==> config.mk <==
export PLATFORM = asap7
export DESIGN_NAME = sommatore_seriale
export DESIGN_NICKNAME = d
export VERILOG_FILES = /design/src/rtl/sommatore_seriale_pkg.sv /design/src/rtl/fulladder.sv /design/src/rtl/sommatore_seriale.sv
export SDC_FILE = /design/constraint.sdc
export NUM_CORES = 1
export LEC_CHECK = 0
export ABC_AREA = 1
export BUFFER_PORTS_ARGS = -buffer_cell BUFx3_ASAP7_75t_R
export CAP_MARGIN = 0
export CORE_AREA = 1 1 5.9 10.8
export CORNER = TC
export CTS_CLUSTER_SIZE = 25
export DETAILED_ROUTE_END_ITERATION = 8
export DIE_AREA = 0 0 6.9 11.8
export MAX_ROUTING_LAYER = M5
export PLACE_DENSITY = 0.76
export SYNTH_ARGS = -nofsm -noshare
export SYNTH_HDL_FRONTEND = slang
export SYNTH_SLANG_ARGS = --single-unit
export TNS_END_PERCENT = 50
==> constraint.sdc <==
# times in ps, capacitances in fF
create_clock -name clock -period 250 [get_ports clock]
set_input_delay 12.5 -clock clock [delete_from_list [all_inputs] [get_ports clock]]
set_output_delay 12.5 -clock clock [all_outputs]
set_load 1 [all_outputs]
==> src/rtl/sommatore_seriale_pkg.sv <==
// Shared types for the bit-serial adder: FSM state encoding and default operand width.
package sommatore_seriale_pkg;

    localparam int N_DEF = 8;

    typedef enum logic [1:0] {
        IDLE = 2'd0,
        CALC = 2'd1,
        DONE = 2'd2
    } stato_t;

endpackage

==> src/rtl/fulladder.sv <==
// Single-bit full adder, the one arithmetic stage of the serial adder.
module fulladder (
    output logic riporto,
    output logic somma,
    input  logic ripin,
    input  logic x1,
    input  logic x2
);

    assign somma   = x1 ^ x2 ^ ripin;
    assign riporto = (x1 & x2) | (ripin & (x1 ^ x2));

endmodule

==> src/rtl/sommatore_seriale.sv <==
// Bit-serial adder: one bit per clock through a single full adder, valid/ready on both sides.
// Optional signed-overflow output enabled by defining SOMMATORE_SERIALE_OVERFLOW_EN.
module sommatore_seriale
    import sommatore_seriale_pkg::*;
#(
    parameter int N = N_DEF
) (
    input  logic         clock,
    input  logic         reset,
    input  logic         in_valid,
    output logic         in_ready,
    input  logic [N-1:0] a,
    input  logic [N-1:0] b,
    input  logic         ripin,
    output logic         out_valid,
    input  logic         out_ready,
    output logic [N-1:0] somma,
`ifdef SOMMATORE_SERIALE_OVERFLOW_EN
    output logic         overflow,
`endif
    output logic         riporto
);

    localparam int CW = $clog2(N);

    stato_t         stato, stato_nx;
    logic [N-1:0]   a_sh, b_sh, s_sh;
    logic           rip;
    logic [CW-1:0]  cnt;
    logic           fa_s, fa_c;
    logic           ultimo;

    assign ultimo = (cnt == CW'(N - 1));

    fulladder u_fa (
        .riporto (fa_c),
        .somma   (fa_s),
        .ripin   (rip),
        .x1      (a_sh[0]),
        .x2      (b_sh[0])
    );

    always_ff @(posedge clock) begin
        if (reset) stato <= IDLE;
        else       stato <= stato_nx;
    end

    always_comb begin
        stato_nx  = stato;
        in_ready  = 1'b0;
        out_valid = 1'b0;
        case (stato)
            IDLE: begin
                // Held low during reset so nothing is handshaken on a reset edge.
                in_ready = ~reset;
                if (in_valid) stato_nx = CALC;
            end
            CALC: begin
                if (ultimo) stato_nx = DONE;
            end
            DONE: begin
                out_valid = 1'b1;
                if (out_ready) stato_nx = IDLE;
            end
            default: stato_nx = IDLE;
        endcase
    end

    always_ff @(posedge clock) begin
        if (reset) begin
            a_sh <= '0;
            b_sh <= '0;
            s_sh <= '0;
            rip  <= 1'b0;
            cnt  <= '0;
        end else begin
            case (stato)
                IDLE: begin
                    if (in_valid) begin
                        a_sh <= a;
                        b_sh <= b;
                        rip  <= ripin;
                        cnt  <= '0;
                    end
                end
                CALC: begin
                    a_sh <= a_sh >> 1;
                    b_sh <= b_sh >> 1;
                    s_sh <= {fa_s, s_sh[N-1:1]};
                    rip  <= fa_c;
                    cnt  <= cnt + CW'(1);
                end
                default: ;
            endcase
        end
    end

    // After the last bit the carry register holds the MSB carry-out.
    assign somma   = s_sh;
    assign riporto = rip;

`ifdef SOMMATORE_SERIALE_OVERFLOW_EN
    logic ov_r;

    // Carry into the MSB is rip on the final bit; carry out is fa_c.
    always_ff @(posedge clock) begin
        if (reset)                       ov_r <= 1'b0;
        else if (stato == CALC && ultimo) ov_r <= rip ^ fa_c;
    end

    assign overflow = ov_r;
`endif

endmodule
## After elaboration in Yosys (flattened, before gate mapping)

Cells that the tools add are included.

- Output and inout bits: 11
- Word-level logic and storage cells: 37
- Flip-flop bits (word level): 30
- Input port bits: 21

- Bitwise gates (word level): 6
- Add/subtract/negate cells: 1
- Mux-type cells: 14
- Eq/ne operators: 6
- Reductions and logical operators: 4

Operators with widths:

| kind | count |
|---|---|
| 8-bit one-hot mux with 2 select lines | 2 |
| 8-bit two-way mux | 2 |
| 2-bit two-way mux | 3 |
| 2-bit != test (second input constant) | 3 |
| 2-bit one-hot mux with 3 select lines | 1 |
| 3-bit one-hot mux with 2 select lines | 1 |
| 3-bit by 1-bit adder with 3-bit output (second input constant) | 1 |
| 3-bit equality test (second input constant) | 1 |
| 1-bit two-way mux | 3 |
| 3-bit two-way mux | 1 |
| 3-bit AND reduction | 1 |
| 1-bit bitwise AND | 2 |
| 2-bit by 1-bit equality test with 1-bit output (second input constant) | 1 |
| 2-bit equality test (second input constant) | 1 |
| 2-bit zero test | 1 |
| 1-bit one-hot mux with 2 select lines | 1 |
| 2-bit AND reduction | 1 |
| 2-bit nonzero test | 1 |
| 1-bit bitwise XOR | 2 |
| 1-bit NOT | 1 |
| 1-bit OR | 1 |

## Depth between registers and ports, before layout

Gate-level depths: netlist (run 1).

- Depth in word-level cells: 4
- Gate-level depth with buffers: 7

## Modules after synthesis

A second synthesis (run 1) with hierarchy kept.

- Cell total of the unflattened synthesis: 191
- Area, all modules: 24.932 sq um

Modules (own cells, without submodules):

| module | times used | area each (sq um) | cells each |
|---|---|---|---|
| sommatore_seriale | 1 | 24.582 | 188 |
| fulladder | 1 | 0.350 | 3 |

## Worst setup path before layout (run 1)

OpenSTA, ideal clock, no wires.

- Path type: reg-to-reg
- Start point: register stato[0]
- End point: register a_sh[0]
- Setup slack: 57.8 ps
- Arrival time: 171.4 ps
- Clock period less this slack: 192.2 ps
- Cell stages (with the launch flop): 8
- Setup time: 20.8 ps
- Buffers on the path: 3
- Required time: 229.2 ps
- Cells stage by stage: DFFHQNx1 BUFx6f INVx6 OA21x2 BUFx6f BUFx12f OAI21x1 AOI21x1

- Cells in the longest elaborated chain, start to end: 3
- Elaborated cells between the ends (all ways): 6

Ends and longest elaborated chain:

| what | RTL line | source |
|---|---|---|
| start, declared | sommatore_seriale.sv:26 | `stato_t stato, stato_nx;` |
| start signal, assigned | sommatore_seriale.sv:45 | `else stato <= stato_nx;` |
| 2-bit by 1-bit equality test with 1-bit output / 2-bit zero test (equally long branches) | sommatore_seriale.sv:77 | `case (stato)` |
| 2-bit nonzero test (no line) / 2-bit != test (equally long branches) | n/a |  |
| 2-bit AND reduction (no line) | n/a |  |
| end signal, assigned | sommatore_seriale.sv:87 | `a_sh <= a_sh >> 1;` |
| end, declared | sommatore_seriale.sv:27 | `logic [N-1:0] a_sh, b_sh, s_sh;` |

Several ways; a longest one is shown, not always the timed one.
A chain may end at the register's enable or synchronous reset.

## Worst setup path in the final report (run 1)

- Start point: register stato[0]
- End point: output in_ready

- Cells in the longest elaborated chain, start to end: 2

Ends and longest elaborated chain:

| what | RTL line | source |
|---|---|---|
| 2-bit zero test | sommatore_seriale.sv:52 | `case (stato)` |
| 1-bit two-way mux | sommatore_seriale.sv:52 |  |
| end, declared | sommatore_seriale.sv:11 | `output logic in_ready,` |

Every way passes these cells.

==> impl_metrics.csv, run 1 <==
group,metric,value,unit
synth,ys_seq_area_share,35.8,%
setup_path,critPathCaptureType,"output pin",
detailed_routing,drt-total-wl,345,µm
finish,drive_gt1_share,42.6,%
synth,synth_warnings,1,
timing,slew_headroom,74.6,%
run_status,status,"finished, final reports clean",
finish,final_nets,260,
global_route,grt.total_usage,7.58,%
power_and_ir_drop,seqPwrFrac,39.4,%
synth,synth_comb_area_leader,"compound AO/OA/AOI/OAI gates",
setup_path,crit_family,"flip-flops",
floorplanning,core,47.2,µm²
power_and_ir_drop,switching_share,38.1,%
cts,cts_setup_buffers,0,
place,port_buffers,31,
power_and_ir_drop,p_int,374,µW
global_route,grt_pass1_wl,633,µm
setup_path,slowest_stage,"DFFHQNx2",
synth,synth_cell_type_count,24,
synth,synth_cells,189,
power_and_ir_drop,power,605,µW
timing,setup_tns,0,ps
setup_path,cp_max_fo,5,
timing,worstMarginPinSlew,81.4,ps
synth,synth_compound_area_share,33.6,%
floorplanning,boundaryPins,32,
cts,clkTransAtPathRegs,27,ps
synth,synth-seq-cells,30,
floorplanning,dieHeight,11.8,µm
synth,synthXorXnorAreaFrac,0,%
synth,synth-simple-area-share,14.6,%
power_and_ir_drop,power_density,20300,nW/µm²
cts,clk_latency,49,ps
detailed_routing,drtIter0Drc,54,
synth,synth_nets,211,
cts,clockBufferDepth,2,
setup_path,crit_path_cell_trace,"BUFx3 -> NAND2x1 -> NOR2x1 -> BUFx3",
finish,num_antenna_cells,0,
setup_path,cp-start-kind,"flip-flop",
global_route,gr-total-overflow,0,
detailed_routing,via_per_inst,5.06,
timing,period_needed,240,ps
timing,skew,3.82,ps
power_and_ir_drop,ir_worst_vdd,0.00722,V
place,dp_hpwl,260,µm
setup_path,critical_path_required,238,ps
timing,grt_setup_unrepaired,"no",
detailed_routing,num_vias,1565,
setup_path,critPathBufInv,2,
cts,cts_tree,"done",
place,dpl_cell_area,27.8,µm²
timing,maxSlewViolCount,0,
power_and_ir_drop,clkPwrFrac,11.7,%
synth,synth_area,24.4,µm²
cts,root_buffer,"BUFx2",
setup_path,critPathArrivalTime,228,ps
timing,finalSetupViolCount,0,
setup_path,cp_slowest_stage_delay,80,ps
finish,area_growth,21.7,%
cts,cts.htree.levels,2,
floorplanning,die_x,6.90,µm
detailed_routing,avgRoutedWirePerCell,1.12,µm
floorplanning,die_area,81.4,µm²
cts,cts_sinks,30,
synth,syn_area_per_cell,0.129,µm²
place,place_congestion,0.515,
finish,mostFrequentLayoutCells,"BUFx3, OA21x2, INVx1, DFFHQNx1, BUFx2",
detailed_routing,ant_nets,0,
hold_path,hold_class,"primary input to flip-flop",
global_route,grt_pass1_vias,1652,
power_and_ir_drop,power.leakage,0.0241,µW
setup_path,crit_top_cell,"BUFx3",
setup_path,crit_type,"flip-flop to output pin",
floorplanning,start_util,51.7,%
timing,final.period_utilization,96.0,%
detailed_routing,drc,0,
timing,fmax,4170,MHz
finish,nFillCells,261,
finish,post-route-cell-area,29.7,µm²
detailed_routing,dr.pass1.iters,2,
global_route,grt_max_degree,31,
cts,cts_made_buffers,5,
power_and_ir_drop,switching_power,231,µW
timing,hold_violations,0,
synth,synth_fa_ha_area_share,0.835,%
run,cap_violations,0,
finish,final_common_cell,"BUFx3",
floorplanning,fp-row-count,36,
power_and_ir_drop,share_comb_of_total_power,49.0,%
[power by group through the flow]
stage / clock, µW / sequential (µW) / combinational (µW)
final: 70.7 / 238 / 296
after global routing: 77.4 / 241 / 313
after CTS: 72.7 / 238 / 299
after detailed placement: 0 / 245 / 293
after global placement: 0 / 244 / 291
after floorplan: 0 / 235 / 293
[metrics by stage]
step	util (%)	std cells	hold slack (ps)	setup WS (ps)
floorplan	-	189	31.3	57.8
global placement	59.0	284	36.0	35.5
detailed placement	59.0	284	36.2	31.9
CTS	62.9	309	3.85	4.90
global route	62.9	309	2.24	0.515
finish	62.9	309	4.57	9.95
[worst paths after layout]
path	slack, ps	endpoint	depth (start not counted)	from
setup reg to reg	33	a_sh[5]$_SDFFE_PP0P_	4	stato[1]$_SDFFE_PP0P_
hold reg to reg	66	a_sh[7]$_SDFFE_PP0P_	2	a_sh[7]$_SDFFE_PP0P_
setup / recovery	10	in_ready	4	stato[0]$_SDFFE_PP0P_
hold / removal	5	somma[7]$_SDFFE_PP0P_	4	reset
[sequential cells by signal, indices dropped and copies added (netlist names)]
| register | cells |
|---|---|
| a_sh | 8 |
| b_sh | 8 |
| somma | 8 |
| cnt | 3 |
| stato | 2 |
| riporto | 1 |
[metal layers]
layer	global-route usage (%)	up-vias	wire [µm]
M7	-	-	0
M3	12.1	59	175
M6	-	0	0
M2	12.0	795	140
M1	-	695	-
M4	2.05	16	18
M5	2.19	0	10
[repair_timing]
action / in CTS / in global routing
endpoints found under the setup margin: 0 / 1
gates resized for setup: 0 / 1
hold endpoints to repair: 21 / 0
hold buffers: 19 / 0
[area by class of cell]
type / instances / area (µm²) / area share (%)
Tap cell: 72 / 2.10 / 7.06
Inverter: 33 / 1.56 / 5.25
Multi-Input combinational cell: 112 / 12.0 / 40.3
Clock buffer: 6 / 0.481 / 1.62
Timing Repair Buffer: 56 / 4.86 / 16.3
Sequential cell: 30 / 8.76 / 29.5
[Yosys cell counts]
cell	count	share of area, %
INVx6	1	0.48
OAI21x1	17	8.1
BUFx4	1	0.42
BUFx4f	2	0.95
AOI21x1	20	9.5
AOI211x1	1	0.72
INVx2	1	0.24
DFFHQNx1	30	36
BUFx2	1	0.30
NAND2x1	21	7.5
NOR2x1	7	2.5
INVx3	1	0.30
NOR3x1	1	0.66
NAND3x1	3	2.0
FAx1	1	0.84
INVx1	30	5.4
NOR2x2	1	0.60
AO21x1	4	1.4
OA21x2	33	14
BUFx6f	3	1.8
NAND2x2	1	0.60
BUFx12f	4	4.3
BUFx3	3	1.1
OR3x1	2	0.72
[logic make-up (layout without fill, tap and decap cells)]
logic type      after synthesis  after routing
buf+inv                      47             95
flops                        30             30
fa+ha+maj                     1              1
compound gates               75             75
simple gates                 36             36
[worst min-delay path: stages]
cell,delay [ps]
BUFx2,13
BUFx3,20
AO21x1,17
AOI21x1,8
Power figures use the tool's default switching activity.
==> inputs of run 2 (changes only) <==
Settings changed: CORE_AREA 1 1 5.9 10.8 to 1 1 6 11.1, DIE_AREA 0 0 6.9 11.8 to 0 0 7 12.1.
Clock period 250 ps to 210 ps, I/O delays scaled along.
==> impl_metrics.csv, run 2 (synthesized netlist as in run 1, its figures left out) <==
group,metric,value,unit
setup_path,r2r_slack,6,ps
cts,clockBufferDepth,2,
floorplanning,core,49.6,µm²
power_and_ir_drop,power.leakage,0.0257,µW
finish,register_area,8.76,µm²
place,port_buffers,31,
floorplanning,die_area,84.7,µm²
hold_path,hold_class,"primary input to flip-flop",
cts,cts_sinks,30,
place,place_congestion,0.513,
floorplanning,fp-row-count,37,
power_and_ir_drop,clkPwrFrac,14.8,%
finish,post-route-cell-area,30.8,µm²
setup_path,critPathArrivalTime,196,ps
floorplanning,die_x,7,µm
timing,slew_headroom,81.4,%
place,post-place-ws,2.35,ps
timing,finalHoldWorstSlack,2.71,ps
finish,multi_input_area,12.0,µm²
floorplanning,start_util,49.2,%
setup_path,r2r_end,"a_sh[5]$_SDFFE_PP0P_",
detailed_routing,avgRoutedWirePerCell,1.18,µm
timing,hold_violations,0,
detailed_routing,dr.pass1.iters,2,
timing,setup_slack,3.60,ps
detailed_routing,drt-m2-wl,149,µm
run,cap_violations,0,
setup_path,critPathCaptureType,"output pin",
timing,grt_setup_unrepaired,"yes",
detailed_routing,wl_m3,197,µm
setup_path,crit_type,"flip-flop to output pin",
power_and_ir_drop,power,775,µW
power_and_ir_drop,p_int,487,µW
floorplanning,boundaryPins,32,
global_route,grt_pass1_wl,692,µm
detailed_routing,num_vias,1618,
setup_path,worstRegToRegCells,6,
timing,final.period_utilization,98.3,%
cts,clk_latency,50,ps
setup_path,cp-start-kind,"flip-flop",
detailed_routing,drc,0,
cts,cts_made_buffers,5,
timing,skew,4.33,ps
cts,cts_tree,"done",
setup_path,r2r-start,"stato[1]$_SDFFE_PP0P_",
run_status,status,"finished, final reports clean",
hold_path,hp-start,"reset",
setup_path,critical_path_required,200,ps
finish,nFillCells,251,
finish,num_antenna_cells,0,
global_route,grt.total_usage,7.89,%
hold_path,hold_depth,4,
place,dp_hpwl,283,µm
detailed_routing,via_per_inst,5.07,
finish,mostFrequentLayoutCells,"BUFx3, OA21x2, INVx1, DFFHQNx1, BUFx2",
setup_path,cp_max_fo,5,
cts,clkTransAtPathRegs,29,ps
global_route,grt_max_degree,19,
timing,period_needed,206,ps
global_route,gr-total-overflow,0,
detailed_routing,drt-total-wl,377,µm
detailed_routing,ant_nets,0,
power_and_ir_drop,switching_share,37.2,%
power_and_ir_drop,ir_worst_vdd,0.00905,V
finish,final_nets,266,
timing,fmax,4840,MHz
hold_path,hold_path_end,"cnt[1]$_SDFFE_PP0P_",
global_route,grt_pass1_vias,1650,
power_and_ir_drop,switching_power,288,µW
timing,finalSetupViolCount,0,
place,dpl_cell_area,28.3,µm²
detailed_routing,m4_length,19,µm
timing,worstMarginPinSlew,59.7,ps
finish,drive_gt1_share,44.9,%
power_and_ir_drop,share_comb_of_total_power,49.7,%
cts,root_buffer,"BUFx2",
power_and_ir_drop,power_density,25200,nW/µm²
timing,maxSlewViolCount,0,
floorplanning,dieHeight,12.1,µm
finish,area_growth,26.0,%
power_and_ir_drop,seqPwrFrac,35.5,%
cts,cts.htree.levels,2,
finish,final_common_cell,"BUFx3",
detailed_routing,drtIter0Drc,26,
-- run 2: worst max path at each step --
stage / start / to / slack (ps)
2_1_floorplan: stato[0]$_SDFFE_PP0P_ / a_sh[0]$_SDFFE_PP0P_ / 18
3_3_place_gp: stato[0]$_SDFFE_PP0P_ / a_sh[3]$_SDFFE_PP0P_ / 9
3_5_place_dp: stato[1]$_SDFFE_PP0P_ / a_sh[2]$_SDFFE_PP0P_ / 2
4_1_cts: stato[0]$_SDFFE_PP0P_ / in_ready / 1
5_1_grt: stato[0]$_SDFFE_PP0P_ / in_ready / -7
6_report: stato[0]$_SDFFE_PP0P_ / in_ready / 4
-- run 2: final cells by class --
type	instances	area share, %
Timing Repair Buffer	62	17.9
Multi-Input combinational cell	112	39.1
Clock buffer	8	2.46
Tap cell	74	7.01
Sequential cell	30	28.5
Inverter	33	5.07
-- run 2: timing repair --
item,4_1_cts,5_1_grt
hold buffers,20,0
cloned,0,0
setup endpoints to repair,2,9
pin swaps,1,1
gates resized for setup,2,3
endpoints found under the hold margin,21,0
setup buffers,2,0
-- run 2: per-layer routing --
| layer | vias up | part of all wire [%] | global-route usage [%] |
|---|---|---|---|
| M2 | 845 | 40 | 13.2 |
| M6 | 0 | 0 | - |
| M1 | 709 | - | - |
| M3 | 46 | 52 | 12.3 |
| M7 | - | 0 | - |
| M5 | 0 | 2.7 | 2.14 |
| M4 | 18 | 5.0 | 1.86 |
-- run 2: stage by stage --
stage	setup TNS [ps]	util, %	cells
global route	-9.23	62.0	319
floorplan	0	-	189
CTS	0	61.8	319
detailed placement	0	57.1	290
global placement	0	57.1	290
finish	0	62.0	319
-- run 2: power by group through the flow --
stage	Clock [µW]	Sequential [µW]	Combinational, µW
after floorplan	0	280	349
after global placement	0	285	367
after detailed placement	0	286	372
after CTS	116	276	385
after global routing	122	278	407
final	114	275	386
-- run 2: critical path, cell delays in order (launching register included) --
cell	delay, ps
DFFHQNx1	57
BUFx6f	24
NAND2x1	28
NOR2x1	16
BUFx3	20
==> inputs of run 3 (changes only) <==
Settings changed: BUFFER_PORTS_ARGS -buffer_cell BUFx3_ASAP7_75t_R to -buffer_cell BUFx2_ASAP7_75t_R.
==> impl_metrics.csv, run 3 (synthesized netlist as in run 1, its figures left out) <==
group,metric,value,unit
run_status,status,"finished, final reports clean",
finish,mostFrequentLayoutCells,"BUFx2, OA21x2, INVx1, DFFHQNx1",
finish,fin_cells,331,
detailed_routing,num_vias,1689,
power_and_ir_drop,p_int,552,µW
hold_path,hold_depth,4,
global_route,gr-total-overflow,0,
power_and_ir_drop,share_comb_of_total_power,48.0,%
floorplanning,start_util,49.2,%
floorplanning,die_area,84.7,µm²
timing,setup_slack,0.563,ps
setup_path,crit_path_cell_trace,"INVx6 -> OA21x2 -> BUFx12f -> OAI21x1 -> AOI21x1",
detailed_routing,m4_length,20,µm
detailed_routing,drt-m2-wl,153,µm
floorplanning,boundaryPins,32,
finish,final_common_cell,"BUFx2",
setup_path,r2r_slack,0.6,ps
timing,skew,4.66,ps
timing,worstMarginPinSlew,51.9,ps
floorplanning,fp-row-count,37,
timing,fmax,4770,MHz
global_route,grt.m4_usage,2.05,%
hold_path,hold_class,"primary input to flip-flop",
cts,root_buffer,"BUFx2",
power_and_ir_drop,switching_power,305,µW
timing,finalSetupViolCount,0,
place,port_buffers,31,
floorplanning,dieHeight,12.1,µm
timing,hold_violations,0,
setup_path,worstRegToRegCells,5,
power_and_ir_drop,power.leakage,0.0266,µW
hold_path,hold_path_end,"somma[7]$_SDFFE_PP0P_",
setup_path,crit_type,"flip-flop to flip-flop",
run,cap_violations,0,
global_route,grt_pass1_wl,679,µm
timing,final.period_utilization,99.7,%
power_and_ir_drop,power,857,µW
global_route,grt.m3_usage,13.4,%
setup_path,r2r-start,"stato[0]$_SDFFE_PP0P_",
power_and_ir_drop,seqPwrFrac,33.2,%
detailed_routing,drc,0,
detailed_routing,via_per_inst,5.10,
setup_path,critPathBufInv,2,
finish,final_nets,278,
finish,num_antenna_cells,0,
power_and_ir_drop,ir_worst_vdd,0.0105,V
setup_path,critPathArrivalTime,247,ps
setup_path,cp_max_fo,16,
global_route,busiest_layer,"M3",
setup_path,critPathCaptureType,"flip-flop",
setup_path,slowest_stage,"DFFHQNx2",
detailed_routing,avgRoutedWirePerCell,1.22,µm
setup_path,cp_slowest_stage_delay,82,ps
power_and_ir_drop,power_density,26900,nW/µm²
cts,clkTransAtPathRegs,32,ps
cts,clockBufferDepth,2,
detailed_routing,ant_nets,0,
hold_path,hp-start,"reset",
timing,period_needed,209,ps
detailed_routing,wl_m3,220,µm
timing,finalHoldWorstSlack,3.92,ps
cts,clk_latency,51,ps
global_route,m2_usage,11.7,%
place,place_congestion,0.540,
setup_path,cp-start-kind,"flip-flop",
place,post-place-ws,-3.17,ps
floorplanning,core,49.6,µm²
finish,drive_gt1_share,47.5,%
global_route,grt_max_degree,18,
power_and_ir_drop,clkPwrFrac,18.9,%
detailed_routing,drtIter0Drc,15,
timing,grt_setup_unrepaired,"yes",
cts,cts.htree.levels,2,
timing,setup_tns,0,ps
place,dp_hpwl,278,µm
detailed_routing,drt-total-wl,405,µm
timing,maxSlewViolCount,0,
power_and_ir_drop,switching_share,35.5,%
global_route,grt_pass1_vias,1658,
setup_path,r2r_end,"a_sh[5]$_SDFFE_PP0P_",
setup_path,crit_family,"flip-flops",
global_route,grt.total_usage,7.90,%
cts,cts_sinks,30,
detailed_routing,dr.pass1.iters,2,
cts,cts_tree,"done",
timing,slew_headroom,83.8,%
floorplanning,die_x,7,µm
finish,area_growth,30.4,%
cts,cts_made_buffers,5,
setup_path,critical_path_required,248,ps
place,dp.cells,288,
-- run 3: cell count changes in the layout (fill, tap and decap cells not counted) --
| cell | previous run | this run |
|---|---|---|
| BUFx12f | 0 | 1 |
| BUFx6f | 6 | 5 |
| DFFHQNx1 | 29 | 28 |
| BUFx2 | 26 | 56 |
| BUFx3 | 35 | 15 |
| NOR2x1 | 7 | 8 |
| BUFx24 | 0 | 1 |
| DFFHQNx2 | 1 | 2 |
-- run 3: power groups by stage --
stage	Sequential (µW)	Clock, µW	Combinational, µW
2_1_floorplan	280	0	349
3_3_place_gp	290	0	345
3_5_place_dp	291	0	349
4_1_cts	285	163	373
5_1_grt	287	168	433
6_report	284	162	411
-- run 3: how the worst max path moves through the flow --
stage,endpoint,start,depth (start not counted),slack [ps]
6_report,a_sh[5]$_SDFFE_PP0P_,stato[0]$_SDFFE_PP0P_,5,0.6
5_1_grt,a_sh[1]$_SDFFE_PP0P_,stato[0]$_SDFFE_PP0P_,5,-5
4_1_cts,somma[2]$_SDFFE_PP0P_,stato[0]$_SDFFE_PP0P_,4,1
3_5_place_dp,b_sh[0]$_SDFFE_PP0P_,stato[0]$_SDFFE_PP0P_,5,-3
3_3_place_gp,b_sh[0]$_SDFFE_PP0P_,stato[0]$_SDFFE_PP0P_,5,-0.8
2_1_floorplan,a_sh[0]$_SDFFE_PP0P_,stato[0]$_SDFFE_PP0P_,7,18
-- run 3: metrics by stage --
stage	instance area [µm²]	util, %
finish	31.9	64.2
global route	31.9	64.2
CTS	30.7	62.0
detailed placement	27.7	55.8
global placement	27.7	55.8
floorplan	24.4	-
-- run 3: metal layers --
layer  up-vias  part of all wire [%]
M1         734                     -
M7           -                     0
M5           0                   2.5
M4          18                   4.9
M6           0                     0
M3          48                    54
M2         889                    38
-- run 3: layout make-up --
class | instances | area, µm²
clock buffers | 8 | 1.12
fillers | 278 | 17.8
inverters | 33 | 1.56
multi-input cells | 113 | 12.1
flip-flops and latches | 30 | 8.78
well taps | 74 | 2.16
repair buffers | 73 | 6.14
-- run 3: what timing repair did --
item	in CTS	in global routing
hold endpoints to repair	21	0
endpoints found under the setup margin	16	24
pin swaps	1	2
resized for setup	5	4
setup buffers	3	9
hold buffers	21	0
gates cloned	0	2
-- run 3: tightest hold or removal path: stages --
cell     delay (ps)
BUFx2            13
BUFx2            23
AO21x1           18
AOI21x1           8
